$ cat config.mk
export PLATFORM = asap7
export DESIGN_NAME = game_ctrl
export DESIGN_NICKNAME = d
export VERILOG_FILES = /design/src/rtl/game_ctrl.sv
export SDC_FILE = /design/constraint.sdc
export NUM_CORES = 1
export LEC_CHECK = 0
export BUFFER_PORTS_ARGS = -buffer_cell BUFx2_ASAP7_75t_R
export CORE_MARGIN = 1.5
export CORE_UTILIZATION = 45
export CORNER = TC
export DETAILED_ROUTE_END_ITERATION = 6
export PLACE_DENSITY = 0.65
export SKIP_CTS_REPAIR_TIMING = 1
export SYNTH_ARGS = -nofsm -noshare
export SYNTH_HDL_FRONTEND = slang
export SYNTH_SLANG_ARGS = --single-unit
$ cat constraint.sdc
# times in ps, capacitances in fF
create_clock -name clk -period 500 [get_ports clk]
set_clock_uncertainty 10 [all_clocks]
set_input_delay 50 -clock clk [delete_from_list [all_inputs] [get_ports clk]]
set_output_delay 50 -clock clk [all_outputs]
set_load 1 [all_outputs]
$ cat src/rtl/game_ctrl.sv
// Game controller: button debounce, frame tick extraction, collision tracking,
// game FSM and BCD score / hiscore keeping, all in the single clk domain.
module game_ctrl #(
  parameter logic [19:0] DEB_CYCLES = 20'd500000,
  parameter int          SCORE_DIV  = 6,
  parameter int          HOLDOFF    = 30
) (
  input  logic        clk,
  input  logic        rst,
  input  logic        refreshclk,
  input  logic        btn_jump,
  input  logic        btn_down,
  input  logic        isemptyDino,
  input  logic        isemptyObs,
  output logic [1:0]  gamestate,
  output logic        jump,
  output logic        lying,
  output logic [15:0] score,
  output logic [15:0] hiscore,
  output logic        frame_tick
);

  localparam int FW = (SCORE_DIV > 1) ? $clog2(SCORE_DIV) : 1;
  localparam int HW = $clog2(HOLDOFF + 1);
  localparam logic [FW-1:0] FRAME_MAX = FW'(SCORE_DIV - 1);
  localparam logic [HW-1:0] HOLD_MAX  = HW'(HOLDOFF);

  typedef enum logic [1:0] {
    UNBEGIN = 2'b00,
    RUNNING = 2'b01,
    DEAD    = 2'b10
  } state_t;

  state_t state, state_nxt;

  logic [1:0]    jump_sync, down_sync, ref_sync;
  logic          ref_prev;
  logic [19:0]   jump_cnt, jump_cnt_nxt, down_cnt, down_cnt_nxt;
  logic          jump_db, jump_db_nxt, jump_db_prev;
  logic          down_db, down_db_nxt;
  logic          jump_press, ref_edge, overlap, hit;
  logic [FW-1:0] frame_cnt;
  logic [HW-1:0] holdoff;
  logic          start_game, end_game, score_step, holdoff_step;

  // Increment packed BCD, rippling the carry through digits that roll 9 -> 0.
  function automatic logic [15:0] bcd_inc(input logic [15:0] v);
    logic [15:0] r;
    logic        carry;
    r     = v;
    carry = 1'b1;
    for (int i = 0; i < 4; i++) begin
      if (carry) begin
        if (r[4*i +: 4] == 4'd9) begin
          r[4*i +: 4] = 4'd0;
        end else begin
          r[4*i +: 4] = r[4*i +: 4] + 4'd1;
          carry       = 1'b0;
        end
      end
    end
    return r;
  endfunction

  always_ff @(posedge clk) begin
    if (!rst) begin
      jump_sync    <= '0;
      down_sync    <= '0;
      ref_sync     <= '0;
      ref_prev     <= 1'b0;
      jump_cnt     <= '0;
      down_cnt     <= '0;
      jump_db      <= 1'b0;
      down_db      <= 1'b0;
      jump_db_prev <= 1'b0;
      frame_tick   <= 1'b0;
    end else begin
      jump_sync    <= {jump_sync[0], btn_jump};
      down_sync    <= {down_sync[0], btn_down};
      ref_sync     <= {ref_sync[0], refreshclk};
      ref_prev     <= ref_sync[1];
      jump_cnt     <= jump_cnt_nxt;
      down_cnt     <= down_cnt_nxt;
      jump_db      <= jump_db_nxt;
      down_db      <= down_db_nxt;
      jump_db_prev <= jump_db;
      frame_tick   <= ref_edge;
    end
  end

  // A level only flips after DEB_CYCLES straight cycles of disagreement.
  always_comb begin
    jump_db_nxt  = jump_db;
    jump_cnt_nxt = '0;
    if (jump_sync[1] != jump_db) begin
      if (jump_cnt == DEB_CYCLES - 20'd1) jump_db_nxt = jump_sync[1];
      else jump_cnt_nxt = jump_cnt + 20'd1;
    end
    down_db_nxt  = down_db;
    down_cnt_nxt = '0;
    if (down_sync[1] != down_db) begin
      if (down_cnt == DEB_CYCLES - 20'd1) down_db_nxt = down_sync[1];
      else down_cnt_nxt = down_cnt + 20'd1;
    end
  end

  assign jump_press = jump_db & ~jump_db_prev;
  assign ref_edge   = ref_sync[1] & ~ref_prev;
  assign overlap    = ~isemptyDino & ~isemptyObs;
  assign jump       = jump_db;
  assign gamestate  = state;

  always_ff @(posedge clk) begin
    if (!rst) state <= UNBEGIN;
    else      state <= state_nxt;
  end

  always_comb begin
    state_nxt = state;
    unique case (state)
      UNBEGIN: if (jump_press) state_nxt = RUNNING;
      RUNNING: if (frame_tick && hit) state_nxt = DEAD;
      DEAD:    if (jump_press && holdoff == HOLD_MAX) state_nxt = UNBEGIN;
      default: state_nxt = UNBEGIN;
    endcase
  end

  // Death is checked before scoring, so a fatal tick never adds a point.
  always_comb begin
    start_game   = 1'b0;
    end_game     = 1'b0;
    score_step   = 1'b0;
    holdoff_step = 1'b0;
    unique case (state)
      UNBEGIN: start_game = jump_press;
      RUNNING: begin
        end_game   = frame_tick & hit;
        score_step = frame_tick & ~hit;
      end
      DEAD:    holdoff_step = frame_tick & (holdoff != HOLD_MAX);
      default: ;
    endcase
  end

  always_ff @(posedge clk) begin
    if (!rst) begin
      score     <= '0;
      hiscore   <= '0;
      frame_cnt <= '0;
      holdoff   <= '0;
      hit       <= 1'b0;
      lying     <= 1'b0;
    end else begin
      lying <= down_db_nxt & (state_nxt == RUNNING);

      if (start_game)      hit <= 1'b0;
      else if (frame_tick) hit <= overlap;
      else                 hit <= hit | overlap;

      if (start_game) begin
        score     <= '0;
        frame_cnt <= '0;
      end else if (score_step) begin
        if (frame_cnt == FRAME_MAX) begin
          frame_cnt <= '0;
          if (score != 16'h9999) score <= bcd_inc(score);
        end else begin
          frame_cnt <= frame_cnt + FW'(1);
        end
      end

      // Packed BCD orders the same as its value, so a plain compare suffices.
      if (end_game) begin
        holdoff <= '0;
        if (score > hiscore) hiscore <= score;
      end else if (holdoff_step) begin
        holdoff <= holdoff + HW'(1);
      end
    end
  end

endmodule

Word level (Yosys, flattened, before mapping) --
Index checks and enable logic that the tools add are counted.
Storage, ports and cells: register bits 95, bits of input ports 7, output and inout port bits 37, word-level logic and storage cells 109
Operators by class: add/sub/neg operators 8, $lt $le $gt $ge 1, equal/unequal tests 15, multiplexer cells 36, bitwise operators 16, reduce and logical (&&, ||, !) cells 13
Operators by type and width (count):
- 20-bit by 1-bit adder with 20-bit output (second input constant) | 2
- 20-bit by 19-bit equality test with 1-bit output (second input constant) | 2
- 1-bit two-way mux | 27
- 4-bit by 1-bit adder with 4-bit output (second input constant) | 4
- 4-bit equality test (second input constant) | 4
- 16-bit > comparator | 1
- 4-bit two-way mux | 4
- 16-bit inequality test (second input constant) | 1
- 4-bit AND reduction | 3
- 1-bit NOT | 8
- 1-bit bitwise AND | 7
- 2-bit two-way mux | 3
- 2-bit one-hot mux with 3 select lines | 1
- 3-bit OR reduction | 2
- 5-bit by 1-bit adder with 5-bit output (second input constant) | 1
- 5-bit equality test (second input constant) | 1
- 5-bit inequality test (second input constant) | 1
- 2-bit by 1-bit equality test with 1-bit output (second input constant) | 2
- 2-bit AND reduction | 2
- 2-bit OR reduction | 2
- 3-bit by 1-bit adder with 3-bit output (second input constant) | 1
- 3-bit equality test (second input constant) | 1
- 3-bit two-way mux | 1
- 3-bit AND reduction | 1
- other kinds (5) | 7

Longest topological paths before layout --
Gate-level depths: netlist of run 1.
depth in word-level cells 20, gate-level depth with buffers 10, depth with buffers taken out 7

Least setup slack after synthesis of run 1 --
No wires, ideal clock.
path type flip-flop to flip-flop, from register jump_cnt[0], to register jump_cnt[18], library setup time 20.2 ps, data arrival time 384.6 ps, data required time 469.8 ps, slack 85.2 ps, stages on the path, launching flop included 8, path buffers 0, period minus slack after synthesis 414.8 ps, path through DFFHQNx1 OR5x1 OR5x1 OR4x1 OR4x1 OR4x1 NAND2x1 AND3x2
On the way: cells in the longest elaborated chain, start to end 2, elaborated cells between the ends (all ways) 3, classes of those cells add/sub: 1; eq/ne: 1; reduce/logical: 1
RTL lines:
- start, declared | line 38 | logic [19:0] jump_cnt, jump_cnt_nxt, down_cnt, down_cnt_nxt;
- start signal, assigned | line 82 | jump_cnt <= jump_cnt_nxt;
- parallel branches: the longest is 2 deep, another holds 20-bit by 1-bit adder with 20-bit output
Several ways; the timed one is not identified. A chain may end at the register's enable or synchronous reset.

Final worst setup path of run 1 --
Ends and elaborated chain as after synthesis.

==> results.toml, run 1 <==
[timing]
hold_violations = 0
rsz0062_at_grt = "false"
drv_slew = 0
fmax_ghz = 2.32
min_period_ps = 431
finalCritPeriodShare_pct = 86.2
fin_tns_setup_ps = 0
setup_viol = 0
slew_headroom_pct = 58.5
tightestPinTransition_ps = 133

[logic_synthesis]
post-synth-top-area-cell = "DFFHQNx1"
synth_xor_xnor_area_share_pct = 6.91
syn_area_per_cell_um2 = 0.130
ys.flop_type = "DFFHQNx1"
synthCells = 499
synth_seq_cells = 95
synth-seq-area-share_pct = 42.6
syn_area_um2 = 65.0
synth_comb_area_leader = "simple AND/OR/NAND/NOR gates"
synth-compound-area-share_pct = 13.7
synth.area.top_cells = "DFFHQNx1, NAND2x1, AND3x1"
synth.top_cell.area_share_pct = 42.6
synth_commonest_cells = "DFFHQNx1, INVx1, NAND2x1"
synth-simple-area-share_pct = 30.0
synth_fa_ha_area_share_pct = 0.404
ys_warn_count = 1
yosysUniqueCellTypes = 28
synthArstFlopShare_pct = 0
synth_nets = 506
synth.most_common_cell = "DFFHQNx1"

[worst_setup_path]
crit_buf_inv = 0
endpoint_kind = "flop"
cpMostUsedCell = "OR4x1"
rrSetupSlack_ps = 69
crit_family = "simple AND/OR/NAND/NOR gates"
r2r-end = "jump_cnt[18]"
worstPathCellList = "OR5x1, OR5x1, OR4x1, OR4x1, OR4x1, NAND2x1, AND3x2"
reg2reg_from = "jump_cnt[0]"
worst-path-max-fanout = 6
cp.required_ps = 543
cp_data_arrival_time_ps = 474
slowest_stage = "DFFHQNx1"
critPathKind = "flop to flop"
slowest_delay_ps = 70
worstRegToRegCells = 7
start_kind = "flop"

[placed_design]
hpwl_um = 816
gp_congestion = 0.530
place_inst = 608
port_buffers = 43

[grt]
m2_usage_pct = 13.8
grtUsagem3_pct = 11.8
grt_pass1_wl_mm = 1.85
grt.busiest_layer = "M2"
overflow = 0
grtUsageTotal_pct = 6.09
grt_max_degree = 36
grt_use_m4_pct = 1.98
grt_pass1_vias = 4101

[clock_network]
cts-root-buf = "BUFx4"
cts_num_sinks = 95
cts_buffers = 9
htreeDepth = 3
clock_path_buffers = 2
cts_tree = "built"
clk_latency_ps = 66
clk_pin_slew_worst_paths_ps = 27

[detailed_routing]
ant_nets = 0
drcViolationCount = 0
via_per_inst = 6.97
post_drt_wl_per_cell_um = 1.75
dr.pass1.iters = 4
drtIter0Drc = 97
via_count = 4382
routed_wl_mm = 1.10

[floorplan]
die_x_um = 15.0
die_y_um = 15.0
core_um2 = 142
die-area_um2 = 226
pin_count = 44
std_cell_rows = 44
initial_core_util_pct = 45.6

[worst_hold_path]
hold-path-endpoint = "jump_sync[0]"
min_path_cells = 3
hold_start = "btn_jump"
hold_path_class = "primary input to flop"

[power_and_ir_drop]
power_leakage_uw = 0.0726
vdd_drop_max_uv = 1960
powerDensity_nw_per_um2 = 5630

[final_layout]
multiInputGateArea_um2 = 33.2
regArea_um2 = 27.7
fin_nets = 544
antenna_cells = 0
num-fill-cells = 761
fin_cells = 629
drive_gt1_share_pct = 31.8
area_growth_pct = 10.9

[flow_run]
max_cap_viol_count = 0

[status]
status = "completed"
metrics by stage:
stage          hold slack [ps]  util, %  total power [uW]  setup slack (ps)  cell area [um^2]
2_1_floorplan             38.3        -               240              85.2              65.0
3_3_place_gp              39.5     48.5               241              74.2              69.1
3_5_place_dp              39.8     48.5               241              69.1              69.1
4_1_cts                  -13.7     50.3               408              68.4              71.6
5_1_grt                  0.273     50.6               415              58.9              72.1
6_report                  6.69     50.6               405              69.0              72.1
power breakdown:
part           total, uW  leakage (uW)  switching [uW]  internal (uW)
combinational       7.26        0.0482            4.05           3.17
clock                173       0.00351            76.0           97.3
sequential           225        0.0208           0.809            224
total                405        0.0726            80.8            325
placed cells by master, fill, tap and decap left out, types with 3 or more instances in the layout:
cell / instances
AND2x2: 31
AND3x1: 48
AND4x1: 13
AO21x1: 29
AO22x1: 4
AOI21x1: 3
AOI22x1: 6
BUFx2: 49
BUFx24: 3
BUFx4: 9
DFFHQNx1: 95
INVx1: 55
NAND2x1: 49
NOR2x1: 8
OA211x2: 22
OA21x2: 8
OAI21x1: 7
OR2x2: 14
OR3x1: 21
OR4x1: 18
OR5x1: 6
XNOR2x2: 14
XOR2x2: 14
cells by family (layout without fill, tap and decap cells):
group	count (synthesis)	after routing
simple gates	213	213
compound gates	82	82
flops	95	95
xor+xnor	28	28
fa+ha+maj	2	2
buf+inv	79	121
layout make-up:
cell class | instances | area share (%)
multi-input cells | 325 | 46.0
flip-flops and latches | 95 | 38.4
repair buffers | 51 | 5.20
well taps | 88 | 3.56
inverters | 55 | 3.34
clock buffers | 13 | 3.26
clock inverters | 2 | 0.202
sequential cells by signal (all words and copies together), names as in the netlist, 3 cells and up:
| name | flops |
|---|---|
| hiscore | 16 |
| holdoff | 5 |
| frame_cnt | 3 |
| jump_cnt | 20 |
| down_cnt | 20 |
| score | 16 |
how the worst max path moves through the flow:
stage / startpoint / to / slack, ps / cells past startpoint
global route: jump_cnt[0] / jump_cnt[18] / 59 / 7
floorplan: jump_cnt[0] / jump_cnt[18] / 85 / 7
CTS: jump_cnt[0] / jump_cnt[18] / 68 / 7
global placement: jump_cnt[0] / jump_cnt[18] / 74 / 7
detailed placement: jump_cnt[0] / jump_cnt[18] / 69 / 7
finish: jump_cnt[0] / jump_cnt[18] / 69 / 7
metal layers:
| layer | wire length (um) | vias up | part of all wire, % |
|---|---|---|---|
| M7 | 0 | - | 0 |
| M6 | 0 | 0 | 0 |
| M5 | 39 | 0 | 3.5 |
| M4 | 70 | 45 | 6.4 |
| M3 | 527 | 184 | 48 |
| M2 | 464 | 2378 | 42 |
| M1 | - | 1775 | - |
worst reg2reg max path, stage by stage (launching register included):
cell	delay [ps]
DFFHQNx1	70
OR5x1	63
OR5x1	67
OR4x1	57
OR4x1	60
OR4x1	49
NAND2x1	14
AND3x2	28
No activity file was read; power rests on OpenSTA's default activity.
==> inputs of run 2 (changes only) <==
--- a/config.mk
+++ b/config.mk
@@ -7,10 +7,11 @@
 export LEC_CHECK = 0
 export BUFFER_PORTS_ARGS = -buffer_cell BUFx2_ASAP7_75t_R
 export CORE_MARGIN = 1.5
-export CORE_UTILIZATION = 45
+export CORE_UTILIZATION = 41
 export CORNER = TC
 export DETAILED_ROUTE_END_ITERATION = 6
-export PLACE_DENSITY = 0.65
+export PLACE_DENSITY = 0.6
+export RECOVER_POWER = 50
 export SKIP_CTS_REPAIR_TIMING = 1
 export SYNTH_ARGS = -nofsm -noshare
 export SYNTH_HDL_FRONTEND = slang
==> run 2 against run 1 <==
Register-to-register slack about the same. Largest cell class unchanged. Clock-buffer cell count up 1. Critical path depth unchanged. Die area up 7.8%. Sequential cell count unchanged. Global-route usage down 0.41 points. Highest routed layer unchanged.
==> results.toml, run 2 (synthesis gave the netlist of run 1 again) <==
[timing]
hold_violations = 0
rsz0062_at_grt = "false"
fin_tns_setup_ps = 0
slew_headroom_pct = 59.3
min_period_ps = 431
fmax_ghz = 2.32
tightestPinTransition_ps = 130
finalCritPeriodShare_pct = 86.2
setup_viol = 0
drv_slew = 0

[final_layout]
antenna_cells = 0
area_growth_pct = 9.98
final_common_cell = "DFFHQNx1"
mostFrequentLayoutCells = "DFFHQNx1, INVx1, NAND2x1, BUFx2, AND3x1"
final_area_um2 = 71.5
fin_cells = 632
drive_gt1_share_pct = 31.7
fin_nets = 543
top_regs = "down_cnt (20), jump_cnt (20)"

[detailed_routing]
drcViolationCount = 0
drtIter0Drc = 105
via_count = 4380
post_drt_wl_per_cell_um = 1.79
via_per_inst = 6.93
routed_wl_mm = 1.13
ant_nets = 0
dr.pass1.iters = 3

[worst_hold_path]
hold_start = "btn_down"
hold_path_class = "primary input to flop"
hold-path-endpoint = "down_sync[0]"
min_path_cells = 3

[placed_design]
place_inst = 612
gp_congestion = 0.520
hpwl_um = 824
placed_area_um2 = 69.3
port_buffers = 43

[clock_network]
cts-root-buf = "BUFx4"
cts_num_sinks = 95
clk_latency_ps = 66
clk_pin_slew_worst_paths_ps = 27
cts_buffers = 9
clock_path_buffers = 2
htreeDepth = 3
cts_tree = "built"

[grt]
grt_max_degree = 36
grt_pass1_wl_mm = 1.84
grt_pass1_vias = 3980
grtUsageTotal_pct = 5.68
overflow = 0

[worst_setup_path]
slowest_delay_ps = 70
critPathKind = "flop to flop"
worst-path-max-fanout = 6
start_kind = "flop"
cp_data_arrival_time_ps = 474
crit_buf_inv = 0
slowest_stage = "DFFHQNx1"
worstRegToRegCells = 7
cp.required_ps = 543
rrSetupSlack_ps = 69
cpMostUsedCell = "OR4x1"
endpoint_kind = "flop"
r2r-end = "jump_cnt[18]"
crit_family = "simple AND/OR/NAND/NOR gates"
reg2reg_from = "jump_cnt[0]"
worstPathCellList = "OR5x1, OR5x1, OR4x1, OR4x1, OR4x1, NAND2x1, AND3x2"

[floorplan]
core_um2 = 156
die-area_um2 = 243
initial_core_util_pct = 41.8
std_cell_rows = 46
pin_count = 44
die_x_um = 15.6
die_y_um = 15.6

[flow_run]
max_cap_viol_count = 0

[power_and_ir_drop]
total_power_uw = 372
vdd_drop_max_uv = 1750
power_leakage_uw = 0.0714
powerDensity_nw_per_um2 = 5200

[status]
status = "completed"
-- run 2: layer usage --
layer / part of all wire [%] / track usage (%) / wire [um] / up-vias
M5: 2.9 / 1.64 / 33 / 0
M1: - / - / - / 1773
M3: 49 / 11.2 / 551 / 180
M7: 0 / 0 / 0 / -
M2: 42 / 13.0 / 478 / 2381
M6: 0 / 0 / 0 / 0
M4: 6.0 / 1.89 / 68 / 46
-- run 2: worst min-delay path, cell delays in order --
cell	delay, ps
BUFx2	15
BUFx2	17
AND2x2	17
-- run 2: worst max-delay path by stage --
stage	from	end	depth (start not counted)
after floorplan	jump_cnt[0]	jump_cnt[18]	7
after global placement	jump_cnt[0]	jump_cnt[18]	7
after detailed placement	jump_cnt[0]	jump_cnt[18]	7
after CTS	jump_cnt[0]	jump_cnt[18]	7
after global routing	jump_cnt[0]	jump_cnt[18]	7
final	jump_cnt[0]	jump_cnt[18]	7
-- run 2: stage by stage --
stage,utilization [%],worst slack [ps],hold slack [ps]
3_5_place_dp,44.5,67.9,39.3
3_3_place_gp,44.5,73.2,38.9
5_1_grt,46.0,53.7,0.485
2_1_floorplan,-,85.2,38.3
6_report,46.0,68.9,6.66
4_1_cts,45.7,68.4,-13.5
-- run 2: layout make-up --
cell class              instances  area (um^2)
multi-input cells             325         33.2
clock buffers                  14         1.81
well taps                      92         2.68
inverters                      55         2.41
flip-flops and latches         95         27.7
clock inverters                 1       0.0729
fillers                       812         84.1
repair buffers                 50         3.67
-- run 2: report_power, final --
part | switching (uW) | leakage, uW | internal, uW
Sequential | 0.808 | 0.0208 | 224
Combinational | 3.99 | 0.0482 | 3.07
Clock | 71.3 | 0.00245 | 68.6
Total | 76.1 | 0.0714 | 296
==> inputs of run 3 (changes only) <==
==> constraint.sdc (replaced) <==
# times in ps, capacitances in fF
create_clock -name clk -period 425 [get_ports clk]
set_clock_uncertainty 10 [all_clocks]
set_input_delay 42.5 -clock clk [delete_from_list [all_inputs] [get_ports clk]]
set_output_delay 42.5 -clock clk [all_outputs]
set_load 1 [all_outputs]
==> run 3 against run 2 <==
Routed wire length rose by 1.6%. Final cell count rose by 1.4%. Highest routed layer unchanged. Utilization rose by 0.58 points. Combinational power rose by 27%. Sequential power rose by 18%. Register-to-register slack got worse by 39 ps. Largest power group unchanged. Critical path type unchanged. Via count barely moved. Clock power rose by 29%. Setup slack got worse by 39 ps.
==> results.toml, run 3 (synthesis gave the netlist of run 1 again) <==
[status]
status = "completed"

[final_layout]
area_growth_pct = 11.4
mostFrequentLayoutCells = "DFFHQNx1, INVx1, BUFx2"
fin_nets = 551
antenna_cells = 0
num-fill-cells = 797
regArea_um2 = 27.7
top_regs = "down_cnt (20), jump_cnt (20)"
final_common_cell = "DFFHQNx1"
drive_gt1_share_pct = 32.8
final_area_um2 = 72.4
multiInputGateArea_um2 = 33.2

[grt]
grtUsageTotal_pct = 5.81
grt_max_degree = 36
grt_pass1_wl_mm = 1.88
overflow = 0
grt_pass1_vias = 4073

[worst_setup_path]
cp.required_ps = 470
worst-path-max-fanout = 6
worstPathCellList = "OR5x1, OR5x1, OR4x1, OR4x1, OR4x1, NAND2x1, AND3x2"
crit_family = "simple AND/OR/NAND/NOR gates"
slowest_delay_ps = 67
worstRegToRegCells = 7
rrSetupSlack_ps = 30
start_kind = "flop"
cpMostUsedCell = "OR4x1"
crit_cells = 7
r2r-end = "jump_cnt[18]"
crit_path_start = "jump_cnt[1]"
critPathKind = "flop to flop"
cp_data_arrival_time_ps = 440
critPathCapture = "jump_cnt[18]"
crit_buf_inv = 0
reg2reg_from = "jump_cnt[1]"
endpoint_kind = "flop"
slowest_stage = "DFFHQNx1"

[timing]
fin_tns_setup_ps = 0
hold_violations = 0
fmax_ghz = 2.53
final.setup.worst_slack_ps = 29.6
finalCritPeriodShare_pct = 93.0
min_period_ps = 395
slew_headroom_pct = 59.9
whs_ps = 7.87
tightestPinTransition_ps = 128
rsz0062_at_grt = "false"
setup_viol = 0
drv_slew = 0

[clock_network]
cts_num_sinks = 95
cts-root-buf = "BUFx4"
clock_path_buffers = 2
cts_buffers = 9
cts_tree = "built"
clk_latency_ps = 67
clk_pin_slew_worst_paths_ps = 28
htreeDepth = 3

[floorplan]
std_cell_rows = 46
die_x_um = 15.6
core_um2 = 156
die-area_um2 = 243
initial_core_util_pct = 41.8
pin_count = 44
die_y_um = 15.6

[power_and_ir_drop]
switchingPower_uw = 95.7
seqPwrFrac_pct = 58.3
total_power_uw = 454
swShare_pct = 21.1
powerDensity_nw_per_um2 = 6270
combPwrFrac_pct = 2.0
intPower_uw = 358
power_leakage_uw = 0.0730
p_clk_share_pct = 39.7
vdd_drop_max_uv = 2320

[placed_design]
gp_congestion = 0.535
hpwl_um = 834
dp_slack_ps = 28.2
port_buffers = 43
placed_area_um2 = 69.7

[detailed_routing]
dr.pass1.iters = 4
ant_nets = 0
routed_wl_mm = 1.15
drcViolationCount = 0
via_count = 4382
post_drt_wl_per_cell_um = 1.79
via_per_inst = 6.84
drtIter0Drc = 110

[worst_hold_path]
hold_path_class = "primary input to flop"

[flow_run]
max_cap_viol_count = 0
run 3: cell count changes in the layout (fill, tap and decap cells not counted), sizes merged:
cell and change:
INV +1, BUF +8
run 3: per-layer routing:
metal	routed length, um	vias up	share of wire [%]	track usage, %
M1	-	1790	-	-
M2	481	2384	42	12.9
M3	562	163	49	11.6
M4	68	45	5.9	2.12
M5	37	0	3.2	1.66
M6	0	0	0	0
M7	0	-	0	0
run 3: cell type report:
cell class              count  area share, %
clock buffers              14           2.70
clock inverters             2          0.262
multi-input cells         325           45.8
flip-flops and latches     95           38.3
inverters                  55           3.32
repair buffers             58           5.96
well taps                  92           3.71
run 3: power by group through the flow:
stage | Clock (uW) | Sequential, uW | Combinational [uW]
finish | 180 | 265 | 9.00
global route | 192 | 264 | 9.54
CTS | 185 | 264 | 7.78
detailed placement | 0 | 276 | 7.75
global placement | 0 | 276 | 7.76
floorplan | 0 | 276 | 6.23
run 3: stage by stage:
step	instances	util, %
5_1_grt	641	46.5
2_1_floorplan	499	-
3_3_place_gp	617	44.8
6_report	641	46.5
4_1_cts	633	46.2
3_5_place_dp	617	44.8
run 3: worst reg2reg max path, delay by kind of cell (launching register included):
kind             cells  stage delay [ps]
and+or+nand+nor      7              307
DFF                  1               67
run 3: how the worst min path moves through the flow:
stage               cells after the start           end       start  slack, ps
detailed placement                      1    frame_tick    ref_prev         39
floorplan                               1    frame_tick    ref_prev         38
CTS                                     2  down_sync[0]    btn_down        -22
global placement                        1    frame_tick    ref_prev         39
global route                            4           hit  isemptyObs          2
finish                                  4           hit  isemptyObs          8
